**config.mk**
```make
export PLATFORM = asap7
export DESIGN_NAME = xor4_pipe_flat
export DESIGN_NICKNAME = d
export VERILOG_FILES = /design/src/rtl/xor4_pipe_if.sv /design/src/rtl/xor4_pipe.sv /design/src/flat_wrapper.sv
export SDC_FILE = /design/constraint.sdc
export NUM_CORES = 1
export LEC_CHECK = 0
export BUFFER_PORTS_ARGS = -buffer_cell BUFx4_ASAP7_75t_R
export CAP_MARGIN = 10
export CORE_AREA = 1 1 5.1 5.3
export CORNER = WC
export CTS_CLUSTER_DIAMETER = 5
export DETAILED_ROUTE_END_ITERATION = 10
export DIE_AREA = 0 0 6.1 6.3
export HOLD_SLACK_MARGIN = 3.0
export PLACE_DENSITY_LB_ADDON = 0.05
export REMOVE_ABC_BUFFERS = 1
export SKIP_LAST_GASP = 1
export SLEW_MARGIN = 20
export SYNTH_ARGS = -nofsm -noshare
export SYNTH_HDL_FRONTEND = slang
export SYNTH_SLANG_ARGS = --single-unit
```
**constraint.sdc**
```tcl
# times in ps, capacitances in fF
create_clock -name clk -period 490 [get_ports clk]
set_clock_uncertainty 10 [all_clocks]
set_input_delay 24.5 -clock clk [delete_from_list [all_inputs] [get_ports clk]]
set_output_delay 24.5 -clock clk [all_outputs]
set_load 2 [all_outputs]
```
**src/rtl/xor4_pipe_if.sv**
```systemverilog
// Handshake bundle for xor4_pipe: producer side (in_*, a, b) and consumer side
// (out_*, x and flags). The slave modport is the block's view of the bundle.
interface xor4_pipe_if #(
  parameter int WIDTH = 4
);
  localparam int CNT_W = $clog2(WIDTH + 1);

  logic             in_valid;
  logic             in_ready;
  logic [WIDTH-1:0] a;
  logic [WIDTH-1:0] b;
  logic             out_valid;
  logic             out_ready;
  logic [WIDTH-1:0] x;
  logic             parity;
  logic [CNT_W-1:0] ones;
  logic             equal;

  modport master (
    output in_valid, a, b, out_ready,
    input  in_ready, out_valid, x, parity, ones, equal
  );

  modport slave (
    input  in_valid, a, b, out_ready,
    output in_ready, out_valid, x, parity, ones, equal
  );
endinterface

```
**src/rtl/xor4_pipe.sv**
```systemverilog
// One-stage registered XOR of two operands with parity, popcount and equality
// flags, behind valid/ready handshakes on both sides.
module xor4_pipe #(
  parameter int WIDTH = 4
) (
  input  logic      clk,
  input  logic      rst_n,
  xor4_pipe_if.slave bus
);
  localparam int CNT_W = $clog2(WIDTH + 1);

  logic [WIDTH-1:0] x_q, x_d;
  logic             parity_q, parity_d;
  logic [CNT_W-1:0] ones_q, ones_d;
  logic             equal_q, equal_d;
  logic             out_valid_q, out_valid_d;

  logic             load;
  logic [WIDTH-1:0] xor_w;
  logic [CNT_W-1:0] pop_w;

  // The only combinational input-to-output path is out_ready -> in_ready.
  assign bus.in_ready = !out_valid_q || bus.out_ready;
  assign load         = bus.in_valid && bus.in_ready;
  assign xor_w        = bus.a ^ bus.b;

  always_comb begin
    pop_w = '0;
    for (int i = 0; i < WIDTH; i++) begin
      pop_w = pop_w + CNT_W'(xor_w[i]);
    end
  end

  always_comb begin
    x_d         = x_q;
    parity_d    = parity_q;
    ones_d      = ones_q;
    equal_d     = equal_q;
    out_valid_d = out_valid_q;
    if (load) begin
      x_d         = xor_w;
      parity_d    = ^xor_w;
      ones_d      = pop_w;
      equal_d     = (xor_w == '0);
      out_valid_d = 1'b1;
    end else if (bus.out_ready) begin
      // Result consumed with nothing new behind it; data holds, only valid drops.
      out_valid_d = 1'b0;
    end
  end

  always_ff @(posedge clk) begin
    if (!rst_n) begin
      x_q         <= '0;
      parity_q    <= 1'b0;
      ones_q      <= '0;
      equal_q     <= 1'b0;
      out_valid_q <= 1'b0;
    end else begin
      x_q         <= x_d;
      parity_q    <= parity_d;
      ones_q      <= ones_d;
      equal_q     <= equal_d;
      out_valid_q <= out_valid_d;
    end
  end

  assign bus.out_valid = out_valid_q;
  assign bus.x         = x_q;
  assign bus.parity    = parity_q;
  assign bus.ones      = ones_q;
  assign bus.equal     = equal_q;
endmodule

```
**src/flat_wrapper.sv**
```systemverilog
// flat-port wrapper written by rule: the top's interface ports become plain ports
module xor4_pipe_flat 
#(
  parameter int WIDTH = 4
)
  (clk, rst_n, bus_in_valid, bus_a, bus_b, bus_out_ready, bus_in_ready, bus_out_valid, bus_x, bus_parity, bus_ones, bus_equal);
  xor4_pipe_if #(.WIDTH(WIDTH)) bus_i ();
  input  logic clk;
  input  logic rst_n;
  input wire logic [$bits(bus_i.in_valid)-1:0] bus_in_valid;
  input wire logic [$bits(bus_i.a)-1:0] bus_a;
  input wire logic [$bits(bus_i.b)-1:0] bus_b;
  input wire logic [$bits(bus_i.out_ready)-1:0] bus_out_ready;
  output wire logic [$bits(bus_i.in_ready)-1:0] bus_in_ready;
  output wire logic [$bits(bus_i.out_valid)-1:0] bus_out_valid;
  output wire logic [$bits(bus_i.x)-1:0] bus_x;
  output wire logic [$bits(bus_i.parity)-1:0] bus_parity;
  output wire logic [$bits(bus_i.ones)-1:0] bus_ones;
  output wire logic [$bits(bus_i.equal)-1:0] bus_equal;
  assign bus_i.in_valid = bus_in_valid;
  assign bus_i.a = bus_a;
  assign bus_i.b = bus_b;
  assign bus_i.out_ready = bus_out_ready;
  assign bus_in_ready = bus_i.in_ready;
  assign bus_out_valid = bus_i.out_valid;
  assign bus_x = bus_i.x;
  assign bus_parity = bus_i.parity;
  assign bus_ones = bus_i.ones;
  assign bus_equal = bus_i.equal;
  xor4_pipe #(.WIDTH(WIDTH)) u_core (.clk(clk), .rst_n(rst_n), .bus(bus_i));
endmodule
```
==> results of run 1 <==
==> worst max-delay path, stage by stage, from the launching register on <==
cell and delay (ps):
DFFHQNx1 92, OA21x2 73, NAND2x1 31, NOR2x1 21
AO33x2 58
==> layout make-up <==
type | count | area (sq um) | share of cell area, %
clock buffer | 4 | 0.4228 | 3.994
inverter | 10 | 0.5103 | 4.821
multi-input combinational | 33 | 3.835 | 36.23
sequential | 9 | 2.624 | 24.79
tap | 30 | 0.8748 | 8.264
timing repair buffer | 23 | 2.318 | 21.90
==> sequential cells by signal, summed over array words and instances, names as in the netlist <==
name	flops
u_core.bus.out_valid	1
u_core.bus.ones	3
u_core.bus.x	4
u_core.bus.equal	1
==> power breakdown <==
part / internal (mW) / switching (mW) / leakage [nW]
Clock: 0.0115 / 0.00607 / 7.07
Combinational: 0.00914 / 0.00695 / 102
Sequential: 0.0190 / 0.000600 / 25.2
==> how the worst max path moves through the flow <==
stage	startpoint	end	slack, ps	cells after the start
after detailed placement	u_core.bus.out_valid	u_core.bus.equal	203	3
after global routing	u_core.bus.out_valid	u_core.bus.ones[1]	192	4
final	u_core.bus.out_valid	u_core.bus.ones[1]	202	4
after floorplan	u_core.bus.out_valid	u_core.bus.equal	211	3
after CTS	u_core.bus.out_valid	u_core.bus.ones[1]	202	4
after global placement	u_core.bus.out_valid	u_core.bus.equal	204	3
==> layer usage <==
| layer | GRT usage (%) | vias to the layer above | part of all wire [%] |
|---|---|---|---|
| M3 | 8.055 | 34 | 47 |
| M5 | 2.503 | 0 | 8.2 |
| M1 | - | 218 | - |
| M6 | 0 | 0 | 0 |
| M2 | 8.161 | 273 | 32 |
| M7 | 0 | - | 0 |
| M4 | 3.899 | 21 | 12 |
==> through the flow <==
stage | worst slack, ps | util, %
4_1_cts | 202.4 | 64.09
3_3_place_gp | 204.2 | 61.51
3_5_place_dp | 203.2 | 61.51
5_1_grt | 192.0 | 64.53
6_report | 201.9 | 64.53
2_1_floorplan | 211.4 | -
==> synthesized netlist by cell type <==
library cell and instances:
AND4x1 1, INVx6 1, BUFx6f 3, BUFx2 5
NOR2x1 3, OR4x1 1, NAND2x1 7, XNOR2x1 5
AO33x2 1, XOR2x2 1, XNOR2x2 1, INVx1 9
AND2x2 1, OA21x2 5, DFFHQNx1 9, OA211x2 6
OAI21x1 1
==> kinds of logic (layout without fill, tap and decap cells) <==
family	after synthesis	count (layout)
xor gates and xnor gates	7	7
AOI/OAI and AO/OA	13	13
buffers and inverters	18	37
and+or+nand+nor	13	13
DFF	9	9
==> key figures, run 1 <==
Power and ir drop
  • Leakage: 133.8 nW
  • Power per Cell Area: 5042 nW/um^2
  • Power consumption: 53.37 uW
  • Peak VDD IR: 1579 uV

Worst setup path
  • Crit start category: register
  • Reg2Reg Setup Slack: 202 ps
  • Crit Reg-Reg Startpoint: u_core.bus.out_valid
  • CP endpoint kind: register
  • Crit path DAT: 332 ps
  • Crit-path max FO: 14
  • Reg2reg end: u_core.bus.ones[1]
  • Critical path class: reg2reg
  • Worst path required time: 534 ps
  • Reg2Reg Depth: 4

Place
  • Post-DP HPWL: 105.1 um
  • Post-placement cell count: 104
  • GPL Wtd Cong: 0.4969
  • # port buffers: 22
  • Post-Place Cell Area: 10.09 sq um

Clock tree
  • CTS Hold Bufs: 0
  • Clock Latency Late Sink: 56 ps
  • Root Driver: BUFx2
  • Number of buffers created by CTS: 3
  • Sink Count: 9
  • Post-CTS setup repair buffer count: 0
  • H-tree Lvls: 1
  • # resized after CTS: 0
  • Max Buffers Root-to-Sink: 2
  • CTS tree: built
  • Clock transition at path regs: 27 ps

Logic synthesis
  • Synth Cell Area: 7.771 sq um
  • XOR/XNOR Fraction of Synth Area: 15.38%
  • Synth area leaders: DFFHQNx1, XNOR2x1, OA211x2
  • Count of cell types in the netlist: 17
  • Compound-gate portion of the synthesized area: 18.95%
  • Top cell type's share of synthesized area: 33.77%
  • Syn Inst Count: 60
  • Leading area contributor after synthesis: DFFHQNx1
  • Yosys warnings: 1
  • Largest family of logic cells by synthesized area: compound AO/OA/AOI/OAI gates
  • Register bit total from synthesis: 9
  • Sequential area share after synthesis: 33.77%
  • Adder and majority gate portion of the synthesized area: 0%
  • Simple-Gate Fraction of Synth Area: 15.01%
  • Syn Area/Cell: 0.1295 sq um

Route
  • Antenna-violating nets left: 0
  • DR WL M4: 15 um
  • DRT Pass-1 Iters: 2
  • Routed len/inst: 1.119 um
  • Final wirelength: 122 um
  • M2 wire length: 39 um
  • DRC viols: 0
  • Via count: 546
  • M3 WL: 57 um
  • DR vias/cell: 5.009
  • Initial DRC Count: 5

STA
  • # setup viols final: 0
  • Final Cycle Share: 58.80%
  • Slew Limit Fails: 0
  • Slew @ Worst Pin: 88.82 ps
  • Setup_tns: 0 ps
  • WHS: 7.996 ps
  • RSZ-0062 raised after global routing: false
  • Final Hold Vio Count: 0
  • Slew margin rel.: 72.24%
  • FMAX: 3471 MHz
  • Minimum clock period: 288.1 ps

Worst hold path
  • Hold Path Depth: 2
  • Hold EP: u_core.bus.out_valid
  • Hold WC Path Type: in2reg
  • HP Start: bus_in_valid

Floorplanning
  • Num ports: 23
  • Die area: 38.43 sq um
  • Core Rows: 15
  • Core area: 16.40 sq um
  • Die height: 6.300 um
  • Die X: 6.100 um
  • Initial Utilization: 47.38%

Cells and area
  • Area Overhead vs Synth: 36.21%
  • Nets: 92
  • Leading cell type in the layout, fill and taps excluded: BUFx4
  • FILL cells: 105
  • Share of post-route cells with drive strength above 1: 54.43%
  • N_diodes: 0
  • Design area: 10.59 sq um
  • Most frequent cells in the layout: BUFx4, INVx1, DFFHQNx1, NAND2x1, OA211x2
  • Non-Filler Instances: 109

Job
  • Max_cap viols: 0

Run status
  • Status: completed

Global routing
  • Global Route Usage Sum: 4.528%
  • Largest net degree at the start of global routing: 15
  • Vias in the first global route: 564
  • Total grt overflow: 0
  • First-pass GRT wire length: 221 um
Power figures use the tool's default switching activity.
==> inputs of run 2 (changes only) <==
Settings changed: CORE_AREA 1 1 5.1 5.3 to default, CORE_UTILIZATION from default to 48, DIE_AREA 0 0 6.1 6.3 to default.
Clock period 490 ps to 270 ps, I/O delays scaled along.
==> run 2 against run 1 <==
Effect of this change:
- the run now ends with setup timing unresolved
- non-clock buffer count rose by 9
- core utilization rose by 9.7 points
- largest cell class unchanged
- critical path type unchanged
- critical endpoint unchanged
- cell count rose by 6.4%
- via count rose by 7.5%
- count of clock-buffer cells in the layout did not move
==> key figures, run 2 (same netlist as run 1, synthesis figures left out) <==
Run status
  • Status: finished with violations
  • Failing checks: setup timing

Worst setup path
  • Crit path DAT: 306 ps (-26 ps)
  • Crit-path max FO: 2 (-12)
  • Max incr delay on CP: 86 ps (-6 ps)
  • Max stage delay cell, worst path: DFFHQNx1
  • Crit start category: register
  • Worst path required time: 302 ps (-232 ps)
  • CP top delay family: flip-flops
  • Most Frequent Cell on Critical Path: BUFx3
  • CP Buf/Inv Count: 3 (+3)
  • Critical path class: reg2reg
  • CP endpoint kind: register
  • Crit-path cells: BUFx3 > NOR2x2 > INVx2 > BUFx3 > NAND2x1 > AO33x2

Floorplanning
  • Die X: 6.023 um (-1.3%)
  • Core area: 15.10 sq um (-7.9%)
  • Num ports: 23 (unchanged)
  • Initial Utilization: 51.45% (+4.1 points)
  • Die area: 36.28 sq um (-5.6%)
  • Core Rows: 14 (-1)
  • Die height: 6.023 um (-4.4%)

Route
  • M2 wire length: 45 um (+15%)
  • Antenna-violating nets left: 0 (unchanged)
  • Via count: 587 (+7.5%)
  • DRC viols: 0 (unchanged)
  • Initial DRC Count: 2 (-3)
  • DR WL M4: 15 um (unchanged)
  • Routed len/inst: 1.190 um (+6.3%)
  • Final wirelength: 138 um (+13%)
  • M3 WL: 67 um (+18%)
  • DR vias/cell: 5.060 (+1.0%)
  • DRT Pass-1 Iters: 2 (unchanged)

Place
  • Post-DP HPWL: 109.6 um (+4.3%)
  • GPL Wtd Cong: 0.4871 (-2.0%)
  • # port buffers: 22 (unchanged)

STA
  • WHS: 5.450 ps (-2.546 ps)
  • Slew @ Worst Pin: 68.84 ps (-19.98 ps)
  • Minimum clock period: 274.7 ps (-13.38 ps)
  • Final Hold Vio Count: 0 (unchanged)
  • Slew margin rel.: 78.49% (+6.2 points)
  • RSZ-0062 raised after global routing: true
  • Setup_tns: -16.69 ps (-16.69 ps)
  • Slew Limit Fails: 0 (unchanged)
  • # setup viols final: 4 (+4)
  • FMAX: 3640 MHz (+4.9%)
  • Setup ws final: -4.719 ps (-206.6 ps)
  • Final Cycle Share: 101.7% (+43 points)

Power and ir drop
  • Power per Cell Area: 8038 nW/um^2 (+59%)
  • Leakage: 145.1 nW (+8.5%)
  • Peak VDD IR: 2395 uV (+52%)

Clock tree
  • Clock Latency Late Sink: 57 ps (about the same)
  • Sink Count: 9 (unchanged)
  • H-tree Lvls: 1 (unchanged)
  • Root Driver: BUFx2
  • Max Buffers Root-to-Sink: 2 (unchanged)
  • Clock transition at path regs: 29 ps (+2 ps)
  • Number of buffers created by CTS: 3 (unchanged)
  • CTS tree: built

Cells and area
  • Most frequent cells in the layout: BUFx4, BUFx2, DFFHQNx1, INVx1, NAND2x1
  • Nets: 101 (+9.8%)
  • Share of post-route cells with drive strength above 1: 61.36% (+6.9 points)
  • Leading cell type in the layout, fill and taps excluded: BUFx4
  • Area Overhead vs Synth: 44.28%
  • Final Core Density: 74.23% (+9.7 points)
  • FILL cells: 80 (-24%)
  • N_diodes: 0 (unchanged)
  • Max FFs per register: 4 (unchanged)

Global routing
  • Vias in the first global route: 580 (+2.8%)
  • Total grt overflow: 0 (unchanged)
  • Largest net degree at the start of global routing: 12 (-3)
  • First-pass GRT wire length: 224 um (+1.4%)
  • Global Route Usage Sum: 5.045% (+0.52 points)

Worst hold path
  • Hold WC Path Type: in2reg

Job
  • Max_cap viols: 0 (unchanged)
-- run 2: cell types whose count changed in the layout (fill, tap and decap cells not counted) --
cell    previous run  this run
INVx1              9         8
BUFx6f             0         1
BUFx10             1         0
NOR2x1             3         2
INVx2              0         1
NOR2x2             0         1
BUFx2              4        11
BUFx3              0         3
BUFx4             22        21
-- run 2: timing repair --
item                                    in CTS  in global routing
endpoints found under the setup margin       2                  7
pin swaps                                    1                  1
gates resized for setup                      2                  3
hold buffers                                 2                  0
setup buffers                                2                  2
endpoints found under the hold margin        2                  0
-- run 2: per-layer routing --
| metal | vias to the layer above | GRT usage (%) | share of wire (%) |
|---|---|---|---|
| M5 | 0 | 3.226 | 7.2 |
| M7 | - | 0 | 0 |
| M4 | 19 | 3.378 | 11 |
| M3 | 40 | 9.963 | 49 |
| M2 | 294 | 8.316 | 33 |
| M1 | 234 | - | - |
| M6 | 0 | 0 | 0 |
-- run 2: where the power goes --
group	internal (mW)	switching (mW)	total [mW]
combinational	0.0187	0.0137	0.0325
clock	0.0116	0.0105	0.0221
sequential	0.0344	0.00106	0.0355
-- run 2: worst reg2reg max path, stage by stage, from the launching register on --
cell and delay [ps]:
DFFHQNx1 86, BUFx3 40, NOR2x2 17, INVx2 14
BUFx3 27, NAND2x1 19, AO33x2 46
-- run 2: worst paths after layout --
path | cells past startpoint | start | to | slack [ps]
hold / removal | 3 | bus_in_valid | u_core.bus.ones[0] | 5
setup reg to reg | 6 | u_core.bus.out_valid | u_core.bus.ones[1] | -5
hold reg to reg | 2 | u_core.bus.ones[1] | u_core.bus.ones[1] | 99
setup / recovery | 6 | u_core.bus.out_valid | u_core.bus.ones[1] | -5
-- run 2: area by class of cell --
class / count / area, sq um / share of cell area, %
clock buffers: 4 / 0.2916 / 2.601
inverters: 10 / 0.5249 / 4.681
multi-input cells: 33 / 3.893 / 34.72
flip-flops and latches: 9 / 2.624 / 23.41
well taps: 28 / 0.8165 / 7.282
repair buffers: 32 / 3.062 / 27.31
-- run 2: per-stage QoR --
step	power, mW	instances	instance area [sq um]	worst slack [ps]
after floorplan	0.05474	52	6.969	-8.603
after global placement	0.06709	106	10.32	0.5189
after detailed placement	0.06719	106	10.32	-2.231
after CTS	0.08939	114	10.95	-6.886
after global routing	0.09260	116	11.21	-15.32
final	0.09012	116	11.21	-4.719
==> inputs of run 3 (changes only) <==
Settings changed: CAP_MARGIN 10 to default, CORE_AREA from default to 1 1 5.1 5.3, CORE_UTILIZATION 48 to default, CTS_BUF_LIST from default to BUFx4_ASAP7_75t_R, DIE_AREA from default to 0 0 6.1 6.3.
==> run 3 against run 2 <==
Effect of this change:
- the run now ends clean
- critical endpoint is now bus_in_ready
- cell count increased by 1.7%
- critical path type is now reg2out
- total power increased by 9.6%
- wire length decreased by 9.4%
- first-iteration DRC count unchanged
- global-route usage decreased by 0.40 points
- count of clock-buffer cells in the layout unchanged
- die area increased by 5.9%
- sequential share of layout area decreased by 0.45 points
- largest power group unchanged
- largest cell class unchanged
- design area increased by 2.0%
- flip-flop and latch count unchanged
==> key figures, run 3 (same netlist as run 1, synthesis figures left out) <==
Run status
  • Status: completed

Clock tree
  • Clock Latency Late Sink: 67 ps (+9 ps)
  • Sink Count: 9 (unchanged)
  • Clock transition at path regs: 21 ps (-7 ps)
  • CTS tree: built
  • Max Buffers Root-to-Sink: 2 (unchanged)
  • Root Driver: BUFx4
  • Number of buffers created by CTS: 3 (unchanged)
  • H-tree Lvls: 1 (unchanged)

Route
  • Antenna-violating nets left: 0 (unchanged)
  • DRC viols: 0 (unchanged)
  • DR vias/cell: 4.831 (-4.5%)
  • M2 wire length: 39 um (-13%)
  • DRT Pass-1 Iters: 2 (unchanged)
  • Routed len/inst: 1.059 um (-11%)
  • Via count: 570 (-2.9%)
  • M3 WL: 59 um (-12%)
  • DR WL M4: 14 um (-6.7%)
  • Initial DRC Count: 2 (unchanged)
  • Final wirelength: 125 um (-9.4%)

STA
  • Setup_tns: 0 ps (+16.69 ps)
  • WHS: 13.75 ps (+8.297 ps)
  • FMAX: 3765 MHz (+3.4%)
  • RSZ-0062 raised after global routing: true
  • Minimum clock period: 265.6 ps (-9.138 ps)
  • Slew Limit Fails: 0 (unchanged)
  • Setup ws final: 4.418 ps (+9.138 ps)
  • Final Hold Vio Count: 0 (unchanged)
  • Final Cycle Share: 98.36% (-3.4 points)
  • Slew @ Worst Pin: 68.76 ps (-0.08656 ps)
  • # setup viols final: 0 (-4)
  • Slew margin rel.: 78.51% (about the same)

Power and ir drop
  • Pint: 73.76 uW (+14%)
  • Leakage: 148.0 nW (+2.0%)
  • Sequential Power Share: 35.9% (-3.5 points)
  • Power per Cell Area: 8642 nW/um^2 (+7.5%)
  • Logic pwr share: 32.7% (-3.3 points)
  • Psw: 24.87 uW (-1.3%)
  • Clock group share of total power: 31.4% (+6.8 points)
  • Sw Share: 25.18% (-2.8 points)
  • Peak VDD IR: 2975 uV (+24%)

Cells and area
  • Seq. cell area: 2.624 sq um (unchanged)
  • Share of post-route cells with drive strength above 1: 62.50% (+1.1 points)
  • Non-Filler Instances: 118 (+1.7%)
  • Leading cell type in the layout, fill and taps excluded: BUFx4
  • Nets: 101 (unchanged)
  • FILL cells: 100 (+25%)
  • Area occupied by multi-input gates: 3.951 sq um (+1.5%)
  • Max FFs per register: 4 (unchanged)
  • N_diodes: 0 (unchanged)
  • Most frequent cells in the layout: BUFx4, DFFHQNx1, INVx1, BUFx2
  • Area Overhead vs Synth: 47.09%

Floorplanning
  • Num ports: 23 (unchanged)
  • Die area: 38.43 sq um (+5.9%)
  • Die height: 6.300 um (+4.6%)
  • Core Rows: 15 (+1)
  • Die X: 6.100 um (+1.3%)
  • Core area: 16.40 sq um (+8.6%)
  • Initial Utilization: 47.38% (-4.1 points)

Global routing
  • First-pass GRT wire length: 222 um (-0.89%)
  • Vias in the first global route: 569 (-1.9%)
  • Largest net degree at the start of global routing: 11 (-1)
  • Global Route Usage Sum: 4.643% (-0.40 points)
  • Total grt overflow: 0 (unchanged)

Place
  • # port buffers: 22 (unchanged)
  • Post-placement cell count: 109 (+2.8%)
  • GPL Wtd Cong: 0.4964 (+1.9%)
  • Post-DP HPWL: 105 um (-4.2%)
  • Post-place setup slack: 3.200 ps (+5.431 ps)

Worst setup path
  • Max incr delay on CP: 80 ps (-6 ps)
  • Crit path DAT: 242 ps (-64 ps)
  • Crit-path max FO: 2 (unchanged)
  • Critical path class: reg2out
  • CP Buf/Inv Count: 3 (unchanged)
  • Crit-path cells: BUFx3 > NOR2x2 > INVx2 > BUFx6f
  • Crit start category: register
  • CP endpoint kind: primary output
  • Worst path required time: 247 ps (-55 ps)
  • CP top delay family: flip-flops
  • Max stage delay cell, worst path: DFFHQNx1

Worst hold path
  • Hold WC Path Type: in2reg

Job
  • Max_cap viols: 0 (unchanged)
[run 3: cell count changes in the layout (fill, tap and decap cells not counted)]
| cell | change |
|---|---|
| NAND2x2 | +1 |
| BUFx2 | -3 |
| BUFx4 | +4 |
| BUFx3 | -1 |
| NAND2x1 | -1 |
[run 3: final timing paths]
| path | end | cells past startpoint | from | slack, ps |
|---|---|---|---|---|
| max | bus_in_ready | 4 | u_core.bus.out_valid | 4 |
| min | u_core.bus.equal | 3 | rst_n | 14 |
| min reg2reg | u_core.bus.ones[1] | 2 | u_core.bus.ones[1] | 98 |
| max reg2reg | u_core.bus.ones[1] | 6 | u_core.bus.out_valid | 5 |
[run 3: layout make-up]
| class | count | area share [%] |
|---|---|---|
| well taps | 30 | 7.653 |
| multi-input cells | 33 | 34.57 |
| flip-flops and latches | 9 | 22.96 |
| repair buffers | 32 | 26.66 |
| inverters | 10 | 4.592 |
| clock buffers | 4 | 3.571 |
[run 3: per-layer routing]
layer	GRT usage [%]	share of wire [%]
M2	7.843	31
M3	8.544	47
M4	3.440	11
M5	3.264	8.8
M6	0	0
M7	0	0
[run 3: power by group through the flow]
stage	sequential, mW	combinational (mW)	clock (mW)
final	0.0355	0.0323	0.0310
after global routing	0.0356	0.0337	0.0330
after CTS	0.0355	0.0319	0.0311
after detailed placement	0.0365	0.0308	0
after global placement	0.0365	0.0308	0
after floorplan	0.0365	0.0182	0
[run 3: worst register-to-register path, stage by stage (launching register included)]
cell and delay (ps):
DFFHQNx1 80, BUFx3 38, NOR2x2 17, INVx2 14, BUFx3 29, NAND2x2 17
AO33x2 43
[run 3: what timing repair did]
| item | in CTS | in global routing |
|---|---|---|
| hold endpoints to repair | 3 | 0 |
| setup buffers | 2 | 0 |
| cloned | 0 | 0 |
| hold buffers | 3 | 0 |
| resized for setup | 2 | 5 |
| pin swaps | 1 | 1 |
| endpoints found under the setup margin | 1 | 4 |
[run 3: stage by stage]
step / cell area (sq um) / power (mW) / util [%]
floorplan: 6.969 / 0.05474 / -
global placement: 10.45 / 0.06725 / 63.73
detailed placement: 10.45 / 0.06728 / 63.73
CTS: 11.26 / 0.09859 / 68.62
global route: 11.43 / 0.1023 / 69.69
finish: 11.43 / 0.09878 / 69.69
